[config.mk]
export PLATFORM = ihp-sg13g2
export DESIGN_NAME = max7219_rx
export DESIGN_NICKNAME = d
export VERILOG_FILES = /design/src/rtl/max7219_rx.sv
export SDC_FILE = /design/constraint.sdc
export NUM_CORES = 1
export LEC_CHECK = 0
export BUFFER_PORTS_ARGS = -buffer_cell sg13g2_buf_2
export CAP_MARGIN = 20
export CORE_AREA = 24 24 169 186
export DETAILED_ROUTE_END_ITERATION = 16
export DIE_AREA = 0 0 193 210
export HOLD_SLACK_MARGIN = 0.02
export PLACE_DENSITY = 0.82
export SYNTH_ARGS = -nofsm -noshare
export SYNTH_HDL_FRONTEND = slang
export SYNTH_SLANG_ARGS = --single-unit
[constraint.sdc]
create_clock -name clk -period 1.3 [get_ports clk]
set_clock_uncertainty 0.1 [all_clocks]
set_input_delay 0.195 -clock clk [delete_from_list [all_inputs] [get_ports clk]]
set_output_delay 0.195 -clock clk [all_outputs]
set_load 0.1 [all_outputs]
[src/rtl/max7219_rx.sv]
// max7219_rx: far-end receiver for the MAX7219 3-wire serial link.
// Oversamples cs_n/sclk/mosi with clk, decodes 16-bit frames and keeps a
// shadow of the MAX7219 register file plus the rebuilt BCD time word.
// Ports:
//   clk, rst             system clock, synchronous active-high reset
//   spi_cs_n/sclk/mosi   asynchronous serial pins (data sampled on sclk rise)
//   frame_valid/err      one-cycle pulses for accepted / rejected frames
//   frame_addr/data      address and data of the last accepted frame
//   digit_data ...       shadow registers (digits, decode, intensity, ...)
//   time_data            low nibbles of reg8..reg1, combinational
module max7219_rx #(
  parameter int unsigned SYNC_STAGES = 2
) (
  input  logic        clk,
  input  logic        rst,
  input  logic        spi_cs_n,
  input  logic        spi_sclk,
  input  logic        spi_mosi,
  output logic        frame_valid,
  output logic        frame_err,
  output logic [3:0]  frame_addr,
  output logic [7:0]  frame_data,
  output logic [63:0] digit_data,
  output logic [7:0]  decode_mode,
  output logic [3:0]  intensity,
  output logic [2:0]  scan_limit,
  output logic        shutdown_n,
  output logic        display_test,
  output logic [31:0] time_data
);

  localparam int unsigned CNT_W      = 5;
  localparam int unsigned FRAME_BITS = 16;
  // Bits 15:12 of a frame are don't-care, so only the low 12 are kept.
  localparam int unsigned KEEP_BITS  = 12;

  typedef enum logic [1:0] {
    IDLE  = 2'd0,
    SHIFT = 2'd1,
    CHECK = 2'd2
  } state_e;

  state_e                 state_q, state_d;
  logic [SYNC_STAGES-1:0] cs_sync_q, cs_sync_d;
  logic [SYNC_STAGES-1:0] sclk_sync_q, sclk_sync_d;
  logic [SYNC_STAGES-1:0] mosi_sync_q, mosi_sync_d;
  logic [SYNC_STAGES:0]   vld_q, vld_d;
  logic                   cs_prev_q, cs_prev_d;
  logic                   sclk_prev_q, sclk_prev_d;
  logic [KEEP_BITS-1:0]   shift_q, shift_d;
  logic [CNT_W-1:0]       bit_cnt_q, bit_cnt_d;
  logic                   frame_valid_q, frame_valid_d;
  logic                   frame_err_q, frame_err_d;
  logic [3:0]             frame_addr_q, frame_addr_d;
  logic [7:0]             frame_data_q, frame_data_d;
  logic [63:0]            digit_data_q, digit_data_d;
  logic [7:0]             decode_mode_q, decode_mode_d;
  logic [3:0]             intensity_q, intensity_d;
  logic [2:0]             scan_limit_q, scan_limit_d;
  logic                   shutdown_n_q, shutdown_n_d;
  logic                   display_test_q, display_test_d;

  logic       cs_s, sclk_s, mosi_s, pipe_ok;
  logic       cs_fall, cs_rise, sclk_rise;
  logic [3:0] addr;
  logic [7:0] data;
  logic [2:0] digit_idx;

  // Synchronized pins and edge detection. vld tracks which pipeline stages
  // hold real samples since reset, so reset values cannot fake a cs_n fall
  // when reset is released in the middle of a frame.
  always_comb begin
    cs_s      = cs_sync_q[SYNC_STAGES-1];
    sclk_s    = sclk_sync_q[SYNC_STAGES-1];
    mosi_s    = mosi_sync_q[SYNC_STAGES-1];
    pipe_ok   = vld_q[SYNC_STAGES];
    cs_fall   = pipe_ok & cs_prev_q & ~cs_s;
    cs_rise   = pipe_ok & ~cs_prev_q & cs_s;
    // Gated by the previous cs sample so a sclk edge coincident with the
    // cs_n rise is still shifted in.
    sclk_rise = pipe_ok & ~sclk_prev_q & sclk_s & ~cs_prev_q;
  end

  // Frame decode, next-state and register-map write.
  always_comb begin
    cs_sync_d      = {cs_sync_q[SYNC_STAGES-2:0], spi_cs_n};
    sclk_sync_d    = {sclk_sync_q[SYNC_STAGES-2:0], spi_sclk};
    mosi_sync_d    = {mosi_sync_q[SYNC_STAGES-2:0], spi_mosi};
    vld_d          = {vld_q[SYNC_STAGES-1:0], 1'b1};
    cs_prev_d      = cs_s;
    sclk_prev_d    = sclk_s;
    state_d        = state_q;
    shift_d        = shift_q;
    bit_cnt_d      = bit_cnt_q;
    frame_valid_d  = 1'b0;
    frame_err_d    = 1'b0;
    frame_addr_d   = frame_addr_q;
    frame_data_d   = frame_data_q;
    digit_data_d   = digit_data_q;
    decode_mode_d  = decode_mode_q;
    intensity_d    = intensity_q;
    scan_limit_d   = scan_limit_q;
    shutdown_n_d   = shutdown_n_q;
    display_test_d = display_test_q;
    addr           = shift_q[11:8];
    data           = shift_q[7:0];
    digit_idx      = 3'(addr - 4'd1);

    unique case (state_q)
      IDLE: begin
        if (cs_fall) begin
          shift_d   = '0;
          bit_cnt_d = '0;
          state_d   = SHIFT;
        end
      end
      SHIFT: begin
        if (sclk_rise) begin
          shift_d = {shift_q[KEEP_BITS-2:0], mosi_s};
          if (bit_cnt_q != '1) bit_cnt_d = bit_cnt_q + CNT_W'(1);
        end
        if (cs_rise) state_d = CHECK;
      end
      CHECK: begin
        state_d = IDLE;
        if (bit_cnt_q == CNT_W'(FRAME_BITS)) begin
          frame_valid_d = 1'b1;
          frame_addr_d  = addr;
          frame_data_d  = data;
          case (addr)
            4'h1, 4'h2, 4'h3, 4'h4,
            4'h5, 4'h6, 4'h7, 4'h8: digit_data_d[{digit_idx, 3'b000} +: 8] = data;
            4'h9:    decode_mode_d  = data;
            4'hA:    intensity_d    = data[3:0];
            4'hB:    scan_limit_d   = data[2:0];
            4'hC:    shutdown_n_d   = data[0];
            4'hF:    display_test_d = data[0];
            default: ;
          endcase
        end else begin
          frame_err_d = 1'b1;
        end
      end
      default: state_d = IDLE;
    endcase
  end

  // Time word: low nibble of each digit register.
  always_comb begin
    time_data = '0;
    for (int i = 0; i < 8; i++) begin
      time_data[i*4 +: 4] = digit_data_q[i*8 +: 4];
    end
  end

  always_ff @(posedge clk) begin
    if (rst) begin
      state_q        <= IDLE;
      cs_sync_q      <= '1;
      sclk_sync_q    <= '0;
      mosi_sync_q    <= '0;
      vld_q          <= '0;
      cs_prev_q      <= 1'b1;
      sclk_prev_q    <= 1'b0;
      shift_q        <= '0;
      bit_cnt_q      <= '0;
      frame_valid_q  <= 1'b0;
      frame_err_q    <= 1'b0;
      frame_addr_q   <= '0;
      frame_data_q   <= '0;
      digit_data_q   <= '0;
      decode_mode_q  <= '0;
      intensity_q    <= '0;
      scan_limit_q   <= '0;
      shutdown_n_q   <= 1'b0;
      display_test_q <= 1'b0;
    end else begin
      state_q        <= state_d;
      cs_sync_q      <= cs_sync_d;
      sclk_sync_q    <= sclk_sync_d;
      mosi_sync_q    <= mosi_sync_d;
      vld_q          <= vld_d;
      cs_prev_q      <= cs_prev_d;
      sclk_prev_q    <= sclk_prev_d;
      shift_q        <= shift_d;
      bit_cnt_q      <= bit_cnt_d;
      frame_valid_q  <= frame_valid_d;
      frame_err_q    <= frame_err_d;
      frame_addr_q   <= frame_addr_d;
      frame_data_q   <= frame_data_d;
      digit_data_q   <= digit_data_d;
      decode_mode_q  <= decode_mode_d;
      intensity_q    <= intensity_d;
      scan_limit_q   <= scan_limit_d;
      shutdown_n_q   <= shutdown_n_d;
      display_test_q <= display_test_d;
    end
  end

  assign frame_valid  = frame_valid_q;
  assign frame_err    = frame_err_q;
  assign frame_addr   = frame_addr_q;
  assign frame_data   = frame_data_q;
  assign digit_data   = digit_data_q;
  assign decode_mode  = decode_mode_q;
  assign intensity    = intensity_q;
  assign scan_limit   = scan_limit_q;
  assign shutdown_n   = shutdown_n_q;
  assign display_test = display_test_q;

endmodule

; ---- Yosys cells after proc, flatten, opt, wreduce, memory -nomap -nowiden
; Cells that the tools add are included.
[op_classes]
n_addsub = 3
n_shift = 2
mux = 14
n_eq_ne = 21
bitwise_logic = 11
reduce_logical = 14
[op_table]
columns = cell, n
row1 = $bwmux W64, 1
row2 = $shift A8 B8 Y64 const A, 1
row3 = $shiftx A8 B8 Y64, 1
row4 = $eq A4 B4 Y1 const B, 6
row5 = $mux W12, 2
row6 = $pmux W12 S2, 1
row7 = $reduce_and A3 Y1, 7
row8 = $eq A4 B3 Y1 const B, 4
row9 = $mux W5, 3
row10 = $pmux W5 S2, 1
row11 = $eq A4 B2 Y1 const B, 2
row12 = $ne A2 B2 Y1 const B, 4
row13 = $neg A6 Y8, 1
row14 = $reduce_or A8 Y1, 1
row15 = $and A1 B1 Y1, 7
row16 = $add A5 B1 Y5 const B, 1
row17 = $eq A5 B5 Y1 const B, 1
row18 = $ne A5 B5 Y1 const B, 1
row19 = $eq A4 B1 Y1 const B, 1
row20 = $mux W2, 2
row21 = $not A1 Y1, 4
row22 = $pmux W2 S2, 1
row23 = $reduce_and A2 Y1, 2
row24 = $reduce_and A4 Y1, 1
row25 = other kinds (7), 9
[word_totals]
wordCells = 85
out_inout_bits = 127
regBits = 125

; ---- Longest topological paths before layout
; Gate-level depths: netlist of the first run.
[depth]
word_depth = 6
mapped_depth = 8

; ---- Least setup slack after synthesis of the first run
; Ideal clock, no wire load.
[synth_timing]
path_type = register to register
from = register bit_cnt_q[0]
to = register digit_data_q[46] (netlist: digit_data[46])
setup_slack_ns = -0.020
required_ns = 1.074
synth_period_minus_slack_ns = 1.320
path_stages_with_launch = 8
arrival_ns = 1.094
path_buffers = 2
cell_sequence = dfrbpq_1 > nor4_2 > nand4_1 > buf_4 > nor4_2 > buf_8 > nand2b_1 > a21oi_1
[synth_via]
elab_chain_cells = 2
[synth_lines]
columns = item, line_no
row1 = start: declaration, 51  ; logic [CNT_W-1:0] bit_cnt_q, bit_cnt_d;
row2 = start signal: assignment, 186  ; bit_cnt_q <= bit_cnt_d;
row3 = $eq A5 B5 Y1, 126  ; if (bit_cnt_q == CNT_W'(FRAME_BITS)) begin
row4 = $reduce_and A3 Y1 (no line), -
row5 = end signal: assignment, 191  ; digit_data_q <= digit_data_d;
row6 = end: declaration, 56  ; logic [63:0] digit_data_q, digit_data_d;
; No other way between the ends.
; A chain may end at the register's enable or synchronous reset.

; ---- Worst setup path after layout of the first run
[layout_timing]
from = register bit_cnt_q[2]
to = register digit_data_q[45] (netlist: digit_data[45])
; Same word-level chain as after synthesis.

==> flow_summary_export.csv, run 1 <==
group,metric,value,unit
synth,yosys.area_share.simple,23.1,%
synth,netlist_area,0.0102,sq mm
clock_tree,clk-insertion-delay-late,0.36,ns
critical_path,endpoint_kind,"register",
synth,synth.area.mux_share,0.178,%
finish,drive_above_1_share,30.2,%
run_status,outcome,"finished, violations left",
critical_path,r2r_end,"digit_data[45]",
die,core_area,0.0230,sq mm
detailed_routing,wl_metal3,10100,microns
synth,synth_top_area_cell,"dfrbpq_1",
sta,finalCritPeriodShare,115,%
die,die_w,193,microns
sta,setup-violations-final,81,
critical_path,crit_top_cell,"nor4_2",
critical_path,crit_end,"digit_data[45]",
finish,finish.utilization,62.8,%
sta,setup_slack,-0.190,ns
critical_path,rr_worst_depth,7,
sta,hold_violations,0,
pwr,p_leak,638,nW
clock_tree,cts_tree,"done",
finish,area_delta_synth_final,41.7,%
clock_tree,htreeDepth,5,
critical_path,crit_start,"bit_cnt_q[2]",
critical_path,cp_top_family,"simple AND/OR/NAND/NOR gates",
placed_design,port_buffers,131,
synth,synth_compound_area_share,10.1,%
finish,finalNetCount,930,
sta,relSlewSlack,89.0,%
synth,synth_comb_area_leader,"simple AND/OR/NAND/NOR gates",
synth,yosysWarnings,1,
critical_path,cp_slowest_stage_delay,0.23,ns
critical_path,cp.depth,7,
synth,synthCells,602,
synth,synth.area.top_cells,"dfrbpq_1, nand2_1, a21oi_1",
detailed_routing,vias_per_cell,5.25,
detailed_routing,num_vias,4857,
synth,synth_seq_cells,125,
synth,ys_seq_area_share,60.0,%
synth,ys_types,27,
sta,fin_crit,1.49,ns
sta,max_freq,671,MHz
detailed_routing,wl,23400,microns
finish,n_antenna_cell,0,
detailed_routing,metal2_length,12900,microns
flow_run,drv_cap,0,
worst_hold_path,min_path_type,"reg2reg",
critical_path,critPathKind,"reg2reg",
clock_tree,cts_buffer_depth,3,
placed_design,gp_congestion,0.525,
sta,rsz0062_at_grt,"yes",
detailed_routing,drtPass1Iterations,4,
synth,synth_top_area_share,60.0,%
clock_tree,root_buffer,"buf_8",
critical_path,critical_path_required,1.44,ns
die,taps,0,
detailed_routing,drtIter0Drc,264,
placed_design,dpl_cell_area,0.0125,sq mm
sta,worstMarginPinSlew,0.276,ns
global_routing,grt_first_pass_wirelength,34700,microns
critical_path,cp-start-kind,"register",
synth,avgSynthCellArea,16.9,sq um
global_routing,grt_pass1_vias,4996,
die,start_util,44.3,%
global_routing,overflow,0,
critical_path,slowest_stage,"nor4_2",
critical_path,reg2reg_slack,-0.19,ns
detailed_routing,dr_wl_metal4,423,microns
detailed_routing,antenna_left,0,
sta,drv_fanout,1,
critical_path,worstPathCellList,"nor4_2 -> nand4_1 -> buf_2 -> nor4_2 -> buf_4 -> nand2b_1 -> a21oi_1",
die,die_h,210,microns
detailed_routing,drcViolationCount,0,
pwr,ir_worst_vdd,11.7,mV
clock_tree,cts.clk_slew.worst_paths,0.02,ns
critical_path,arrival,1.63,ns
sta,slew_viol_final,0,
pwr,design_power_total,10.4,mW
placed_design,place.detailed.hpwl,17200,microns
die,die-area,0.0405,sq mm
synth,synthXorXnorAreaFrac,0,%
run_status,violations,"max-fanout violations, negative setup slack",
clock_tree,numCtsBuffers,49,
critical_path,path_max_fanout,8,
global_routing,antenna_found_initial,0,
pwr,power.density,722,mW/mm^2
critical_path,crit_buf_inv,2,
critical_path,worstReg2RegStart,"bit_cnt_q[2]",
global_routing,grt_max_degree,17,
detailed_routing,wl_per_cell,25.3,microns
finish,fin_area,0.0145,sq mm
clock_tree,cts.sinks,125,
sta,hold_ws,0.150,ns
global_routing,grt_use_total,7.55,%
die,io_pins,132,
die,num_rows,42,
through the flow:
step	setup slack (ns)	cells	TNS, ns
CTS	-0.0673	921	-2.43
floorplan	0.00447	726	0
global placement	-0.0774	858	-1.86
finish	-0.190	926	-9.61
detailed placement	-0.109	860	-5.90
global route	-0.287	926	-17.83
layer usage:
metal | global-route usage (%) | share of wire [%]
Metal5 | 0 | 0
Metal4 | 0.0108 | 1.8
Metal3 | 11.9 | 43
Metal2 | 19.0 | 55
registers in the layout, summed over array words and instances, names as in the netlist, 2 cells and up:
| signal | flops |
|---|---|
| sclk_sync_q | 2 |
| digit_data | 64 |
| state_q | 2 |
| frame_addr | 4 |
| cs_sync_q | 2 |
| scan_limit | 3 |
| shift_q | 12 |
| bit_cnt_q | 5 |
| vld_q | 3 |
| frame_data | 8 |
| mosi_sync_q | 2 |
| decode_mode | 8 |
| intensity | 4 |
timing repair:
action,CTS,global route
pin swaps,22,18
endpoints found under the hold margin,4,0
hold buffers,4,0
resized for setup,24,34
setup buffers,5,7
endpoints found under the setup margin,81,108
cell type report:
| class | count | area (sq um) |
|---|---|---|
| Clock inverter | 3 | 16.3 |
| Multi-Input combinational cell | 391 | 3620 |
| Inverter | 5 | 27.2 |
| Timing Repair Buffer | 228 | 2250 |
| Tie cell | 125 | 907 |
| Clock buffer | 49 | 1500 |
| Fill cell | 1151 | 8560 |
| Sequential cell | 125 | 6130 |
worst min path at each step:
stage / cells past startpoint / startpoint / end / slack (ns)
after floorplan: 1 / mosi_sync_q[0] / mosi_sync_q[1] / 0.15
after global placement: 1 / mosi_sync_q[0] / mosi_sync_q[1] / 0.15
after detailed placement: 1 / mosi_sync_q[0] / mosi_sync_q[1] / 0.15
after CTS: 1 / mosi_sync_q[0] / mosi_sync_q[1] / 0.15
after global routing: 1 / mosi_sync_q[0] / mosi_sync_q[1] / 0.16
final: 1 / mosi_sync_q[0] / mosi_sync_q[1] / 0.15
where the power goes:
group / switching [mW] / total [mW] / internal (mW)
sequential: 0.00418 / 5.23 / 5.22
combinational: 0.105 / 0.141 / 0.0356
clock: 1.43 / 5.07 / 3.65
total: 1.54 / 10.4 / 8.90
logic make-up after synthesis:
| family | count (synthesis) |
|---|---|
| simple gates | 277 |
| flops | 125 |
| compound gates | 113 |
| buf+inv | 85 |
| mux | 1 |
| other cells | 1 |
synthesized netlist by cell type:
cell,n
buf_1,73
nand3_1,13
nor2b_1,8
nor4_1,3
nand2b_1,23
or2_1,5
and3_1,2
nor4_2,7
nand4_1,3
a21oi_1,109
a22oi_1,1
inv_1,5
tiehi,1
nand2_1,188
buf_4,3
nor2_1,3
mux2_1,1
or3_1,4
and4_1,1
o21ai_1,3
or4_1,5
nor3_2,5
buf_8,2
nor3_1,5
dfrbpq_1,125
buf_2,2
and2_1,2
layout by cell type, fill, tap and decap left out, types with 3 or more instances in the layout:
master / n
buf_1: 54
buf_8: 47
buf_16: 16
nand2_2: 18
buf_2: 147
a21oi_2: 22
nor2b_1: 8
nand2_1: 170
or2_1: 5
dfrbpq_1: 123
inv_1: 8
nor3_1: 3
nand2b_1: 23
o21ai_1: 3
dlygate4sd3_1: 4
tiehi: 125
nor3_2: 7
or4_1: 5
nor4_2: 8
nand4_1: 3
nand3_1: 13
a21oi_1: 87
buf_4: 9
(Power assumes the default switching activity.)
==> run 2, diff against run 1 <==
Settings changed: ABC_AREA from default to 1, CORE_AREA 24 24 169 186 to 24 24 174 192, DIE_AREA 0 0 193 210 to 0 0 198 216.
==> run 2 against run 1 <==
Net effect: the flow still finishes with violations (max-fanout violations, negative setup slack); via count up 14%; sequential share of layout area down 1.9 points; combinational power up 18%; sequential power about the same; first-iteration DRC count up 52%; die area up 5.5%; clock power up 1%; non-clock buffer count up 28; cell count up 14%; core utilization down 0.56 points; hold slack worse by 0.070 ns; critical path type unchanged.
==> flow_summary_export.csv, run 2 <==
group,metric,value,unit
run_status,outcome,"finished, violations left",
run_status,violations,"max-fanout violations, negative setup slack",
synth,synth_ff_type,"dfrbpq_1",
finish,area_delta_synth_final,38.0,%
global_routing,antenna_found_initial,0,
clock_tree,htreeDepth,5,
placed_design,port_buffers,131,
die,die_w,198,microns
synth,synth_compound_area_share,8.97,%
clock_tree,cts_buffer_depth,3,
die,core_area,0.0243,sq mm
global_routing,grt_max_degree,17,
synth,synth.area.mux_share,0,%
placed_design,dp_cells,972,
die,start_util,45.1,%
clock_tree,root_buffer,"buf_8",
detailed_routing,drtIter0Drc,400,
placed_design,place_ws,-0.0559,ns
detailed_routing,wl_per_cell,24.6,microns
die,die_h,216,microns
clock_tree,clk-insertion-delay-late,0.36,ns
detailed_routing,antenna_left,0,
synth,ys_seq_area_share,55.8,%
finish,fin_area,0.0152,sq mm
detailed_routing,wl,25900,microns
clock_tree,cts.clk_slew.worst_paths,0.03,ns
sta,fin_tns_setup,-0.00678,ns
synth,synth_comb_area_leader,"simple AND/OR/NAND/NOR gates",
pwr,ir_worst_vdd,7.62,mV
finish,n_antenna_cell,0,
detailed_routing,drcViolationCount,0,
sta,rsz0062_at_grt,"yes",
pwr,p_leak,693,nW
critical_path,worstPathCellList,"nor2_2 -> nand3_1 -> nand2_2 -> buf_1 -> nand3_1 -> buf_2 -> nand2b_1 -> a21oi_2",
synth,yosysWarnings,1,
global_routing,grt_first_pass_wirelength,37200,microns
synth,synth.area.top_cells,"dfrbpq_1, nor2_1, nand2_1",
placed_design,gp_congestion,0.527,
finish,finalNetCount,1057,
synth,yosys.area_share.simple,25.0,%
global_routing,grt_pass1_vias,5406,
critical_path,reg2reg_slack,-0.007,ns
global_routing,overflow,0,
detailed_routing,drtPass1Iterations,5,
flow_run,drv_cap,0,
critical_path,crit_top_cell,"nand3_1",
clock_tree,numCtsBuffers,49,
finish,fill_cells,1194,
sta,hold_ws,0.0800,ns
critical_path,cp-start-kind,"register",
critical_path,arrival,1.44,ns
finish,layout_commonest_cell,"buf_2",
synth,synth_seq_cells,125,
sta,relSlewSlack,89.2,%
synth,synthXorXnorAreaFrac,0,%
sta,setup_slack,-0.00678,ns
sta,setup-violations-final,1,
critical_path,crit_buf_inv,2,
detailed_routing,vias_per_cell,5.28,
finish,instances_no_fill,1053,
sta,finalCritPeriodShare,101,%
synth,synth_top_area_share,55.8,%
synth,synth_top_area_cell,"dfrbpq_1",
critical_path,critical_path_required,1.43,ns
detailed_routing,metal2_length,14800,microns
finish,final_cell_mix,"buf_2, tiehi, dfrbpq_1, nor2_1, nand2_1",
sta,drv_fanout,1,
detailed_routing,maxUsedRoutingLayer,"Metal5",
finish,drive_above_1_share,27.4,%
detailed_routing,dr_wl_metal4,1260,microns
synth,ys_types,25,
finish,largest_reg_flops,64,
detailed_routing,wl_metal3,9780,microns
placed_design,dpl_cell_area,0.0130,sq mm
die,taps,0,
detailed_routing,num_vias,5560,
clock_tree,cts.sinks,125,
critical_path,cp_slowest_stage_delay,0.20,ns
placed_design,place.detailed.hpwl,18300,microns
sta,hold_violations,0,
critical_path,critPathKind,"reg2reg",
sta,max_freq,765,MHz
global_routing,grt_use_total,7.58,%
die,die-area,0.0428,sq mm
critical_path,endpoint_kind,"register",
pwr,power.density,695,mW/mm^2
clock_tree,cts_tree,"done",
synth,netlist_area,0.0110,sq mm
critical_path,slowest_stage,"dfrbpq_1",
critical_path,path_max_fanout,7,
die,io_pins,132,
synth,avgSynthCellArea,15.5,sq um
sta,slew_viol_final,0,
sta,fin_crit,1.31,ns
synth,synthCells,709,
critical_path,cp_top_family,"simple AND/OR/NAND/NOR gates",
sta,worstMarginPinSlew,0.270,ns
worst_hold_path,min_path_type,"in2reg",
synth,synth_commonest_cells,"dfrbpq_1, nor2_1, nand2_1, buf_1, a21oi_1",
die,num_rows,43,
-- run 2: cell types whose count changed after synthesis, sizes merged, moves of 29 or more --
cell / delta
a21oi: -47
inv: +45
nand2: -90
nand2b: +29
nor2: +127
o21ai: +40
-- run 2: worst register-to-register path, stage by stage (launching register included) --
cell and delay (ns):
dfrbpq_1 0.20, nor2_2 0.08, nand3_1 0.13, nand2_2 0.10
buf_1 0.11, nand3_1 0.12, buf_2 0.14, nand2b_1 0.11
a21oi_2 0.07
-- run 2: worst paths after layout --
path,start,depth (start not counted),to
hold reg to reg,sclk_sync_q[0],1,sclk_sync_q[1]
hold / removal,rst,3,digit_data[19]
setup / recovery,shift_q[9],8,digit_data[6]
setup reg to reg,shift_q[9],8,digit_data[6]
-- run 2: layout make-up --
class | instances | area, sq um | area share, %
flip-flops and latches | 125 | 6130 | 40.5
multi-input cells | 445 | 3880 | 25.6
repair buffers | 256 | 2420 | 16.0
clock buffers | 49 | 1500 | 9.93
tie cells | 125 | 907 | 5.99
inverters | 50 | 283 | 1.87
clock inverters | 3 | 16.3 | 0.108
-- run 2: routing by layer --
layer,track usage [%],up-vias
Metal5,0,-
Metal4,0.0203,2
Metal3,10.7,180
Metal2,20.6,2503
Metal1,-,2875
-- run 2: power by group --
part           total, mW  switching, mW  internal (mW)
Sequential          5.23        0.00830           5.22
Clock               5.12           1.48           3.65
Combinational      0.167          0.125         0.0425
-- run 2: timing repair --
action / 4_1_cts / 5_1_grt
hold endpoints to repair: 3 / 0
pin swaps: 6 / 21
resized for setup: 15 / 64
setup buffers: 8 / 18
hold buffers: 3 / 0
endpoints found under the setup margin: 43 / 86
-- run 2: cell families after synthesis --
kind of cell,count (synthesis)
buffers and inverters,138
DFF,125
and+or+nand+nor,340
AOI/OAI and AO/OA,105
other,1
-- run 2: through the flow --
stage,total power [mW],utilization [%]
3_3_place_gp,5.41,53.5
4_1_cts,10.5,60.4
3_5_place_dp,5.41,53.5
2_1_floorplan,5.37,-
6_report,10.5,62.2
5_1_grt,10.8,62.2
